## src/rtl/irq_ctrl.sv

```systemverilog
// Fixed-priority interrupt controller: per-source edge detect, IDLE/PEND/ACTIVE tracking,
// enable masking and claim/complete handshake. Optional IRQ_CTRL_SYNC_EN adds 2-flop input synchronizers.
module irq_ctrl #(
  parameter int NSRC = 4,
  parameter int IDW  = 3
) (
  input  logic            clk,
  input  logic            rst,
  input  logic [NSRC-1:0] src_irq,
  input  logic            en_wr,
  input  logic [NSRC-1:0] en_wdata,
  output logic [NSRC-1:0] en_mask,
  input  logic            claim_req,
  output logic            claim_ack,
  output logic [IDW-1:0]  claim_id,
  input  logic            cmpl_valid,
  input  logic [IDW-1:0]  cmpl_id,
  output logic [NSRC-1:0] pend,
  output logic            irq_out
);

  typedef enum logic [1:0] {
    S_IDLE   = 2'd0,
    S_PEND   = 2'd1,
    S_ACTIVE = 2'd2
  } state_t;

  logic [NSRC-1:0] w_src;
  logic [NSRC-1:0] r_prev;
  logic [NSRC-1:0] w_edge;
  logic [NSRC-1:0] r_en_mask;
  logic [NSRC-1:0] r_repend;
  logic [NSRC-1:0] w_repend_nxt;
  logic [NSRC-1:0] w_pend;
  logic [NSRC-1:0] w_cand;
  logic [NSRC-1:0] w_claim_hit;
  logic [NSRC-1:0] w_cmpl_hit;
  state_t          r_state     [NSRC];
  state_t          w_state_nxt [NSRC];
  logic            w_found;
  logic [IDW-1:0]  w_idx;
  logic            r_claim_ack;
  logic [IDW-1:0]  r_claim_id;
  logic            r_irq;

`ifdef IRQ_CTRL_SYNC_EN
  logic [NSRC-1:0] r_sync1;
  logic [NSRC-1:0] r_sync2;

  // two-flop synchronizer for sources from foreign clock domains
  always_ff @(posedge clk or posedge rst) begin
    if (rst) begin
      r_sync1 <= '0;
      r_sync2 <= '0;
    end else begin
      r_sync1 <= src_irq;
      r_sync2 <= r_sync1;
    end
  end

  assign w_src = r_sync2;
`else
  assign w_src = src_irq;
`endif

  assign w_edge = w_src & ~r_prev;
  assign w_cand = w_pend & r_en_mask;

  // lowest index wins: scan downward so the last hit is the lowest candidate
  always_comb begin
    w_found = 1'b0;
    w_idx   = '0;
    for (int i = NSRC - 1; i >= 0; i--) begin
      w_found = w_found | w_cand[i];
      w_idx   = w_cand[i] ? IDW'(i) : w_idx;
    end
  end

  // per-source decode of the claim winner and the completion target
  always_comb begin
    w_claim_hit = '0;
    w_cmpl_hit  = '0;
    for (int i = 0; i < NSRC; i++) begin
      w_claim_hit[i] = claim_req & w_found & (w_idx == IDW'(i));
      w_cmpl_hit[i]  = cmpl_valid & (cmpl_id == IDW'(i + 1));
    end
  end

  // per-source state register
  always_ff @(posedge clk or posedge rst) begin
    if (rst) begin
      for (int i = 0; i < NSRC; i++) begin
        r_state[i] <= S_IDLE;
      end
      r_repend <= '0;
    end else begin
      for (int i = 0; i < NSRC; i++) begin
        r_state[i] <= w_state_nxt[i];
      end
      r_repend <= w_repend_nxt;
    end
  end

  // per-source next-state logic
  always_comb begin
    w_repend_nxt = r_repend;
    for (int i = 0; i < NSRC; i++) begin
      w_state_nxt[i] = r_state[i];
      case (r_state[i])
        S_IDLE: begin
          w_state_nxt[i] = w_edge[i] ? S_PEND : S_IDLE;
        end
        S_PEND: begin
          if (w_claim_hit[i]) begin
            w_state_nxt[i]  = S_ACTIVE;
            w_repend_nxt[i] = w_edge[i];
          end else begin
            w_state_nxt[i] = S_PEND;
          end
        end
        S_ACTIVE: begin
          if (w_cmpl_hit[i]) begin
            w_state_nxt[i]  = (r_repend[i] | w_edge[i]) ? S_PEND : S_IDLE;
            w_repend_nxt[i] = 1'b0;
          end else begin
            w_state_nxt[i]  = S_ACTIVE;
            w_repend_nxt[i] = r_repend[i] | w_edge[i];
          end
        end
        default: begin
          w_state_nxt[i]  = S_IDLE;
          w_repend_nxt[i] = 1'b0;
        end
      endcase
    end
  end

  // state decode for the pending view
  always_comb begin
    w_pend = '0;
    for (int i = 0; i < NSRC; i++) begin
      w_pend[i] = (r_state[i] == S_PEND);
    end
  end

  // edge history, enable mask and registered handshake/interrupt outputs
  always_ff @(posedge clk or posedge rst) begin
    if (rst) begin
      r_prev      <= '0;
      r_en_mask   <= '0;
      r_claim_ack <= 1'b0;
      r_claim_id  <= '0;
      r_irq       <= 1'b0;
    end else begin
      r_prev      <= w_src;
      r_en_mask   <= en_wr ? en_wdata : r_en_mask;
      r_claim_ack <= claim_req;
      r_claim_id  <= (claim_req & w_found) ? (w_idx + IDW'(1)) : '0;
      r_irq       <= |w_cand;
    end
  end

  assign en_mask   = r_en_mask;
  assign pend      = w_pend;
  assign claim_ack = r_claim_ack;
  assign claim_id  = r_claim_id;
  assign irq_out   = r_irq;

endmodule

```

## config.mk

```make
export PLATFORM = ihp-sg13g2
export DESIGN_NAME = irq_ctrl
export DESIGN_NICKNAME = d
export VERILOG_FILES = /design/src/rtl/irq_ctrl.sv
export SDC_FILE = /design/constraint.sdc
export NUM_CORES = 1
export LEC_CHECK = 0
export BUFFER_PORTS_ARGS = -buffer_cell sg13g2_buf_2
export CAP_MARGIN = 10
export CORE_AREA = 18 18 86 89
export DETAILED_ROUTE_END_ITERATION = 6
export DIE_AREA = 0 0 104 107
export PLACE_DENSITY = 0.73
export SLEW_MARGIN = 20
export SYNTH_ARGS = -nofsm -noshare
export SYNTH_HDL_FRONTEND = slang
export SYNTH_SLANG_ARGS = --single-unit
```

## constraint.sdc

```tcl
create_clock -name clk -period 1.2 [get_ports clk]
set_input_delay 0.12 -clock clk [delete_from_list [all_inputs] [get_ports clk]]
set_output_delay 0.12 -clock clk [all_outputs]
set_load 0.02 [all_outputs]
```

Yosys cells after proc, flatten, opt, wreduce, memory -nomap -nowiden
Index checks and enable logic that the tools add are counted.

Bits in writable memories: 0. Bits in latches: 0. Memories kept: 0. Register bits: 25. Input port bits: 16. Bits in read-only memories: 0.

Shifts and indexed selects: 0. Reductions and logical operators: 10. Eq/ne operators: 19. Bitwise operators: 23. Multiply operators: 0. Add/sub/neg operators: 1. Magnitude comparators: 0. Div/mod/pow operators: 0. Muxes and demuxes: 37.

Operators with widths (count): $mux W2 (12); $pmux W2 S3 (4); $mux W1 (16); $eq A2 B2 Y1 const B (6); $pmux W1 S3 (4); $eq A2 B1 Y1 const B (5); $and A1 B1 Y1 (9); $and A4 B4 Y4 (2); $logic_not A2 Y1 (4); $ne A2 B1 Y1 const B (4); $reduce_and A2 Y1 (4); $or A1 B1 Y1 (7); $eq A3 B2 Y1 const B (2); $not A1 Y1 (4); $not A4 Y4 (1); $reduce_or A4 Y1 (1); $add A2 B1 Y3 const B (1); $eq A3 B1 Y1 const B (1); $eq A3 B3 Y1 const B (1); $logic_not A3 Y1 (1); $mux W3 (1).

Longest topological paths before layout
Gate-level depths: netlist (run 1).

Depth in word-level cells: 10. Gate-level depth with buffers: 5. Mapped depth without buffers: 5.

Worst setup path before layout (run 1)
Ideal clock, no wire load.

Path kind: reg-to-reg. Start point: reg r_state[0] in the netlist's numbering. End point: reg r_repend[3]. Arrival time: 0.783 ns. Library setup time: 0.121 ns. Buffers on the path: 0. Required time: 1.079 ns. Cell stages (with the launch flop): 5. Path slack: 0.296 ns. Clock period less this slack: 0.904 ns. Cells stage by stage: dfrbpq_1 -> nor2b_2 -> and4_2 -> a21oi_1 -> or3_1.

Word-level cells in the longest chain between the ends: 10. Elaborated cells on any way between the ends: 18. Classes of those cells: eq/ne (4); mux (5); bitwise (7); reduce/logical (2).

Ends and longest elaborated chain: from (decl) (RTL line 38) `state_t r_state [NSRC];`; from (signal, indexed assignment) (RTL line 98) `r_state[i] <= w_state_nxt[i];`; $eq A2 B1 Y1 * (RTL line 142) `w_pend[i] = (r_state[i] == S_PEND);`; named net pend[3] (RTL line 18) `output logic [NSRC-1:0] pend,`; $and A4 B4 Y4 (RTL line 67) `assign w_cand = w_pend & r_en_mask;`; $mux W2 (4 in series) (RTL line 75) `w_idx = w_cand[i] ? IDW'(i) : w_idx;`; $eq A2 B2 Y1 (RTL line 84) `w_claim_hit[i] = claim_req & w_found & (w_idx == IDW'(i));`; $and A1 B1 Y1 (RTL line 84); $ne A2 B1 Y1 (no source line); $reduce_and A2 Y1 (no source line); to (signal assigned) (RTL line 100) `r_repend <= w_repend_nxt;`; to (decl) (RTL line 32) `logic [NSRC-1:0] r_repend;`.

Mark *: on every way through the listed nets, which the timed path passes. The rest lies on a longest branch. A chain may end at the register's enable or synchronous reset.

Worst setup path after layout (run 1)
Start point: reg r_state[3] in the netlist's numbering. End point: reg r_repend[2].

Word-level cells in the longest chain between the ends: 9. Elaborated cells on any way between the ends: 17. Classes of those cells: eq/ne (4); mux (4); bitwise (7); reduce/logical (2).

Ends and longest elaborated chain (RTL line): $eq A2 B1 Y1 (109, 142); $and A4 B4 Y4 (67); $mux W2 or $or A1 B1 Y1 (tied branches) (3 in series) (75, 74); $eq A2 B2 Y1 or $and A1 B1 Y1 (tied branches) (84); $and A1 B1 Y1 (84); $ne A2 B1 Y1 (no source line); $reduce_and A2 Y1 (no source line).

Several ways; a longest one is shown, not always the timed one.

==> results of run 1 <==
kinds of logic after synthesis:
logic type / share of synthesized area
simple gates: 0.2732
mux: 0.03311
flops: 0.5588
compound gates: 0.1076
buf+inv: 0.02732
worst max-delay path, cell delays in order, from the launching register on:
cell      delay, ns
dfrbpq_1       0.25
nand3b_1       0.21
nand2b_2       0.20
o21ai_1        0.13
nand4_1        0.12
registers in the layout, indices dropped and copies added, names as in the netlist:
register	flops
claim_ack	1
claim_id	3
en_mask	4
irq_out	1
r_prev	4
r_repend	4
r_state	8
per-stage QoR:
stage | utilization | cells | total power, mW
floorplan | - | 124 | 2.071
global placement | 0.5359 | 155 | 2.291
detailed placement | 0.5359 | 155 | 2.329
CTS | 0.5563 | 165 | 2.589
global route | 0.5634 | 167 | 2.727
finish | 0.5634 | 167 | 2.582
area by class of cell:
| type | instances | area, um2 | share of cell area |
|---|---|---|---|
| Clock buffer | 5 | 45.36 | 0.01748 |
| Inverter | 11 | 59.88 | 0.02308 |
| Sequential cell | 25 | 1225 | 0.4720 |
| Clock inverter | 3 | 16.33 | 0.006294 |
| Multi-Input combinational cell | 88 | 907.2 | 0.3497 |
| Timing Repair Buffer | 35 | 341.1 | 0.1315 |
power groups by stage:
stage | combinational [mW] | clock, mW | sequential, mW
final | 0.731 | 0.268 | 1.58
after global routing | 0.812 | 0.307 | 1.61
after CTS | 0.731 | 0.278 | 1.58
after detailed placement | 0.723 | 0 | 1.61
after global placement | 0.699 | 0 | 1.59
after floorplan | 0.473 | 0 | 1.60
worst max-delay path by stage:
stage / startpoint / endpoint / cells past startpoint
floorplan: r_state[0]$_DFF_PP0_ / r_repend[3]$_DFFE_PP0P_ / 4
global placement: r_state[7]$_DFF_PP0_ / r_repend[1]$_DFFE_PP0P_ / 4
detailed placement: r_state[3]$_DFF_PP0_ / r_repend[2]$_DFFE_PP0P_ / 4
CTS: r_state[3]$_DFF_PP0_ / r_repend[2]$_DFFE_PP0P_ / 4
global route: r_state[5]$_DFF_PP0_ / r_state[0]$_DFF_PP0_ / 5
finish: r_state[3]$_DFF_PP0_ / r_repend[2]$_DFFE_PP0P_ / 4
layer usage:
layer | vias up | GRT usage
Metal1 | 544 | -
Metal2 | 459 | 0.1492
Metal3 | 27 | 0.08336
Metal4 | 0 | 0
Metal5 | - | 0
repair_timing:
item | 4_1_cts | 5_1_grt
hold buffers | 2 | 2
setup buffers | 0 | 0
hold endpoints to repair | 2 | 2
placed cells by master (no fill, tap or decap), types with 2 or more instances in the layout:
cell | synthesis | layout
a21oi_1 | 7 | 7
nor2b_1 | 9 | 9
buf_2 | 0 | 33
o21ai_1 | 12 | 12
and2_1 | 2 | 2
mux2_1 | 4 | 4
buf_1 | 0 | 3
nand2b_1 | 5 | 5
dlygate4sd3_1 | 0 | 4
nand2_1 | 8 | 8
a21o_1 | 3 | 3
or2_1 | 3 | 3
inv_1 | 11 | 14
nor2b_2 | 2 | 2
nor2_1 | 2 | 2
nand3_1 | 7 | 7
nand3b_1 | 5 | 5
nand4_1 | 9 | 9
dfrbpq_1 | 25 | 25
nor4_1 | 2 | 2
or3_1 | 2 | 2
==> qor.yml, run 1 <==
worstMarginPinSlew_ns: 0.2492
drive_gt1_frac: 0.2275
wl_per_cell_um: 24.74
cts_made_buffers: 5
seqPwrFrac: 0.613
drt-vias-per-instance: 6.168
die_area_um2: 11130
cts-htree-levels: 2
routed_wl_um: 4132
yosysTopAreaCellShare: 0.5588
hold_violations: 0
antenna_found_initial: 0
nWellTaps: 0
drt-metal2-wl_um: 2183
whs_path_depth: 1
worst_ep_required_time_ns: 1.29
cts_resized: 0
cts_tree: "done"
syn_area_per_cell_um2: 17.68
wl_metal3_um: 1829
worstHoldStart: "claim_req"
ys_types: 24
grt_max_degree: 9
cts_root_buffer: "buf_2"
crit_path_end_kind: "flip-flop"
powerDensity_nw_per_um2: 995.2
finalCritPeriodShare: 0.8616
crit-reg2reg-launch: "r_state[3]$_DFF_PP0_"
p_switching_mw: 0.7211
hold_path_end: "claim_ack$_DFF_PP0_"
r2r-end: "r_repend[2]$_DFFE_PP0P_"
synth_common_cells: "25 x dfrbpq_1, 12 x o21ai_1, 11 x inv_1, 9 x nand4_1, 9 x nor2b_1"
nNetsFinal: 182
drv_cap: 0
fp.dieW_um: 104
drt_iter0_markers: 47
clock-sinks: 25
r2r_slack_ns: 0.17
yosys-top-cells-area: "dfrbpq_1 56%, o21ai_1 5.0%, nand4_1 4.5%, nor2b_1 3.7%, mux2_1 3.3%"
area_growth_pct: 18.38
initial_utilization: 0.4760
combPwrFrac: 0.283
diodes: 0
top_layer_used: "Metal4"
routabilityCongestion: 0.5015
syn_inst: 124
drc: 0
worstSkewPairLatency_ns: 0.20
grt_usage: 0.05567
fin_tns_setup_ns: 0
overflow: 0
grt_pass1_wl_um: 6703
p_int_mw: 1.861
dpl_worst_slack_ns: 0.1681
relSlewSlack: 0.9006
fp.dieH_um: 107
worst_hold_slack_ns: 0.06234
dpl_cell_area_um2: 2468
rows: 18
syn_area_um2: 2192
rr_worst_depth: 4
fanout_violations: 0
fillers: 259
cp.arrival_ns: 1.12
core_um2: 4605
clockBufferDepth: 2
p_leak_nw: 138.5
ys_seq_area_frac: 0.5588
ant_nets: 0
drt_pre_antenna_iters: 4
synthesis.nets: 140
grt_setup_unrepaired: "false"
vias: 1030
hpwl_um: 3258
grt_pass1_vias: 1085
path_class: "flip-flop to flip-flop"
skew_ns: 0.008652
ys_warn_count: 1
status: "finished, final reports clean"
postLayoutCellArea_um2: 2595
hold_path_class: "input pin to flip-flop"
finalMaxSlewViolations: 0
timing.final.crit_period_ns: 1.034
num_io_pins: 29
clk_pin_slew_ns: 0.08
ys_ff_latch: 25
synth_flop_cell: "dfrbpq_1"
max_freq_ghz: 0.9672
start_kind: "flip-flop"
p_clk_frac: 0.104
synth_most_common_cell: "dfrbpq_1"
p_sw_frac: 0.2792
peakVddDrop_v: 0.006720
setup_viol: 0
setup_ws_ns: 0.1660
route.metal4.wl_um: 119
portBuffers: 28
critPathMaxFanout: 8
synth_largest_area_cell: "dfrbpq_1"
Note: power is estimated with default switching activity, not from simulation.
==> run 2: changes to the inputs <==
--- a/config.mk
+++ b/config.mk
@@ -10,6 +10,7 @@
 export CORE_AREA = 18 18 86 89
 export DETAILED_ROUTE_END_ITERATION = 6
 export DIE_AREA = 0 0 104 107
+export GPL_TIMING_DRIVEN = 0
 export PLACE_DENSITY = 0.73
 export SLEW_MARGIN = 20
 export SYNTH_ARGS = -nofsm -noshare
==> qor.yml, run 2 (synthesized netlist as in run 1, its figures left out) <==
fanout_violations: 0
crit-reg2reg-launch: "r_state[7]$_DFF_PP0_"
startpoint: "r_state[7]$_DFF_PP0_"
powerDensity_nw_per_um2: 988.2
portBuffers: 28
finalMaxSlewViolations: 0
crit_path_end_kind: "flip-flop"
fin_total_pwr_mw: 2.571
rr_worst_depth: 4
clk_pin_slew_ns: 0.07
drv_cap: 0
cp.arrival_ns: 1.14
post-cts-setup-buffers: 0
antenna_found_initial: 0
postLayoutCellArea_um2: 2602
area_growth_pct: 18.71
fillers: 255
drt_pre_antenna_iters: 4
clock-sinks: 25
fp.dieH_um: 107
peakVddDrop_v: 0.007408
cts_tree: "done"
ant_nets: 0
dpl_cell_area_um2: 2475
dpl_worst_slack_ns: 0.1195
status: "finished, final reports clean"
grt_setup_unrepaired: "false"
start_kind: "flip-flop"
rows: 18
grt_pass1_vias: 1079
multi_input_area_um2: 907.2
critPathMaxFanout: 7
worstSkewPairLatency_ns: 0.20
final_common_cell: "buf_2"
setup_viol: 0
seq_area_um2: 1225
grt_pass1_wl_um: 6753
drc: 0
setup_ws_ns: 0.1413
overflow: 0
fin_tns_setup_ns: 0
skew_ns: 0.004569
timing.final.crit_period_ns: 1.059
drt_iter0_markers: 79
relSlewSlack: 0.8864
grt_usage: 0.05701
worstHoldStart: "claim_req"
routed_wl_um: 4115
path_class: "flip-flop to flip-flop"
routabilityCongestion: 0.5109
hpwl_um: 3206
hold_path_class: "input pin to flip-flop"
whs_path_depth: 1
worst_hold_slack_ns: 0.05833
nNetsFinal: 183
cts_root_buffer: "buf_2"
finalCritPeriodShare: 0.8822
nWellTaps: 0
num_io_pins: 29
core_um2: 4605
grt_max_degree: 9
initial_utilization: 0.4760
p_leak_nw: 138.6
cts_made_buffers: 5
placed_cells: 156
max_freq_ghz: 0.9446
postLayoutCoreUtil: 0.5650
diodes: 0
die_area_um2: 11130
drt-vias-per-instance: 6.060
cts-htree-levels: 2
stdcell_count: 168
worstMarginPinSlew_ns: 0.2848
vias: 1018
hold_violations: 0
largest_register_ff_count: 8
wl_per_cell_um: 24.49
worst_ep_required_time_ns: 1.29
layout_common_cells: "33 x buf_2, 25 x dfrbpq_1, 14 x inv_1"
clockBufferDepth: 2
regMostFlops: "r_state"
drive_gt1_frac: 0.2262
fp.dieW_um: 104
run 2: changes by cell type in the layout (fill, tap and decap cells not counted), sizes merged:
| cell | delta |
|---|---|
| buf | +1 |
run 2: timing repair:
action,CTS,global route
hold endpoints to repair,3,1
resized for setup,0,0
hold buffers,3,1
run 2: report_power, final:
group	switching [mW]	internal [mW]	total [mW]
combinational	0.383	0.337	0.720
clock	0.171	0.0912	0.262
sequential	0.154	1.43	1.59
run 2: path summary, 6_finish.rpt:
check	to	slack [ns]
min	claim_ack$_DFF_PP0_	0.06
max reg2reg	r_repend[1]$_DFFE_PP0P_	0.14
max in group asynchronous	r_state[0]$_DFF_PP0_	0.41
max	r_repend[1]$_DFFE_PP0P_	0.14
min reg2reg	r_state[1]$_DFF_PP0_	0.36
min in group asynchronous	r_state[3]$_DFF_PP0_	0.25
run 2: cell type report:
class,count,share of cell area
inverter,11,0.02301
clock buffer,5,0.01743
sequential,25,0.4707
timing repair buffer,36,0.1339
multi-input combinational,88,0.3487
clock inverter,3,0.006276
run 2: worst max-delay path, cell delays in order, from the launching register on:
cell	delay, ns
dfrbpq_1	0.26
nand3b_1	0.16
nand4_1	0.30
nand3b_1	0.11
nand4_1	0.11
run 2: layer usage:
layer   routed length, um  global-route usage  vias to the layer above
Metal5                  0                   0                        -
Metal2               2210              0.1497                      445
Metal4                 90                   0                        0
Metal3               1813             0.08761                       28
Metal1                  -                   -                      545
==> run 3: changes to the inputs <==
--- a/config.mk
+++ b/config.mk
@@ -11,7 +11,7 @@
 export DETAILED_ROUTE_END_ITERATION = 6
 export DIE_AREA = 0 0 104 107
 export GPL_TIMING_DRIVEN = 0
-export PLACE_DENSITY = 0.73
+export PLACE_DENSITY_LB_ADDON = 0.12
 export SLEW_MARGIN = 20
 export SYNTH_ARGS = -nofsm -noshare
 export SYNTH_HDL_FRONTEND = slang
==> qor.yml, run 3 (synthesized netlist as in run 1, its figures left out) <==
route.metal4.wl_um: 79
routabilityCongestion: 0.5407
postLayoutCoreUtil: 0.5650
rows: 18
clockBufferDepth: 2
diodes: 0
rr_worst_depth: 4
portBuffers: 28
stdcell_count: 168
worstSkewPairLatency_ns: 0.21
seq_area_um2: 1225
ant_nets: 0
drt-vias-per-instance: 5.827
clock-sinks: 25
worstHoldStart: "claim_req"
hold_violations: 0
grt_setup_unrepaired: "false"
final_common_cell: "buf_2"
grt_pass1_wl_um: 6480
drv_cap: 0
die_area_um2: 11130
crit_path_end_kind: "flip-flop"
worst_ep_required_time_ns: 1.30
dpl_cell_area_um2: 2475
vias: 979
critPathBufInv: 0
grt_usage: 0.05538
multi_input_area_um2: 907.2
nNetsFinal: 183
fin_tns_setup_ns: 0
postLayoutCellArea_um2: 2602
routed_wl_um: 3885
hold_path_end: "claim_ack$_DFF_PP0_"
grt_pass1_vias: 1094
worstMarginPinSlew_ns: 0.2902
skew_ns: 0.01224
r2r_slack_ns: 0.14
fillers: 246
initial_utilization: 0.4760
regMostFlops: "r_state"
crit-reg2reg-launch: "r_state[7]$_DFF_PP0_"
nWellTaps: 0
grt_max_degree: 9
drive_gt1_frac: 0.2262
cpMaxStageDelayCell: "nand4_1"
fanout_violations: 0
setup_viol: 0
p_leak_nw: 140.6
crit_path_cell_trace: "nand3b_1 > nand4_1 > nand3b_1 > nand4_1"
placed_cells: 156
drc: 0
critPathMaxFanout: 7
r2r-end: "r_repend[1]$_DFFE_PP0P_"
finalCritPeriodShare: 0.8805
slowest_delay_ns: 0.30
hpwl_um: 3068
max_freq_ghz: 0.9464
status: "finished, final reports clean"
layout_common_cells: "33 x buf_2, 25 x dfrbpq_1, 14 x inv_1"
whs_path_depth: 1
drt-metal2-wl_um: 2074
finalMaxSlewViolations: 0
wl_metal3_um: 1732
fp.dieW_um: 104
wl_per_cell_um: 23.13
cts_made_buffers: 5
crit_family: "simple AND/OR/NAND/NOR gates"
cp.arrival_ns: 1.15
cts-htree-levels: 2
startpoint: "r_state[7]$_DFF_PP0_"
largest_register_ff_count: 8
start_kind: "flip-flop"
cts_tree: "done"
clk_pin_slew_ns: 0.08
overflow: 0
cts_resized: 0
powerDensity_nw_per_um2: 986.6
peakVddDrop_v: 0.005373
fin_total_pwr_mw: 2.567
relSlewSlack: 0.8843
fp.dieH_um: 107
hold_path_class: "input pin to flip-flop"
path_class: "flip-flop to flip-flop"
area_growth_pct: 18.71
timing.final.crit_period_ns: 1.057
antenna_found_initial: 0
cts_root_buffer: "buf_2"
drt_iter0_markers: 63
num_io_pins: 29
core_um2: 4605
drt_pre_antenna_iters: 4
run 3: cell counts in the layout (fill, tap and decap cells not counted):
Identical to the previous run, type by type.
run 3: worst max path at each step:
stage	endpoint	slack (ns)	cells past startpoint
after floorplan	r_repend[3]$_DFFE_PP0P_	0.30	4
after global placement	r_repend[1]$_DFFE_PP0P_	0.16	4
after detailed placement	r_repend[1]$_DFFE_PP0P_	0.14	4
after CTS	r_repend[1]$_DFFE_PP0P_	0.14	4
after global routing	r_repend[1]$_DFFE_PP0P_	0.04	4
final	r_repend[1]$_DFFE_PP0P_	0.14	4
run 3: worst reg2reg max path, stage by stage, from the launching register on:
cell and delay (ns):
dfrbpq_1 0.25, nand3b_1 0.16, nand4_1 0.31, nand3b_1 0.12, nand4_1 0.12
run 3: cell type report:
class,instances,area share
Sequential cell,25,0.4707
Multi-Input combinational cell,88,0.3487
Inverter,11,0.02301
Clock buffer,5,0.01743
Clock inverter,3,0.006276
Timing Repair Buffer,36,0.1339
run 3: per-stage QoR:
step                      hold WS (ns)  setup WS, ns
after floorplan                 0.1522        0.2961
after global placement          0.2155        0.1580
after detailed placement        0.2180        0.1401
after CTS                    0.0005439        0.1409
after global routing           0.03208       0.03990
final                          0.05807        0.1434
run 3: report_power, final:
| group | switching, mW | internal [mW] |
|---|---|---|
| registers | 0.148 | 1.43 |
| clock network | 0.174 | 0.0913 |
| logic | 0.382 | 0.337 |
run 3: repair_timing:
action,in CTS,in global routing
hold endpoints to repair,3,1
setup buffers,0,0
hold buffers,3,1
run 3: routing by layer:
metal | track usage | part of all wire | vias to the layer above
Metal4 | 0.002288 | 0.020 | 0
Metal5 | 0 | 0 | -
Metal2 | 0.1387 | 0.53 | 420
Metal1 | - | - | 545
Metal3 | 0.08826 | 0.45 | 14
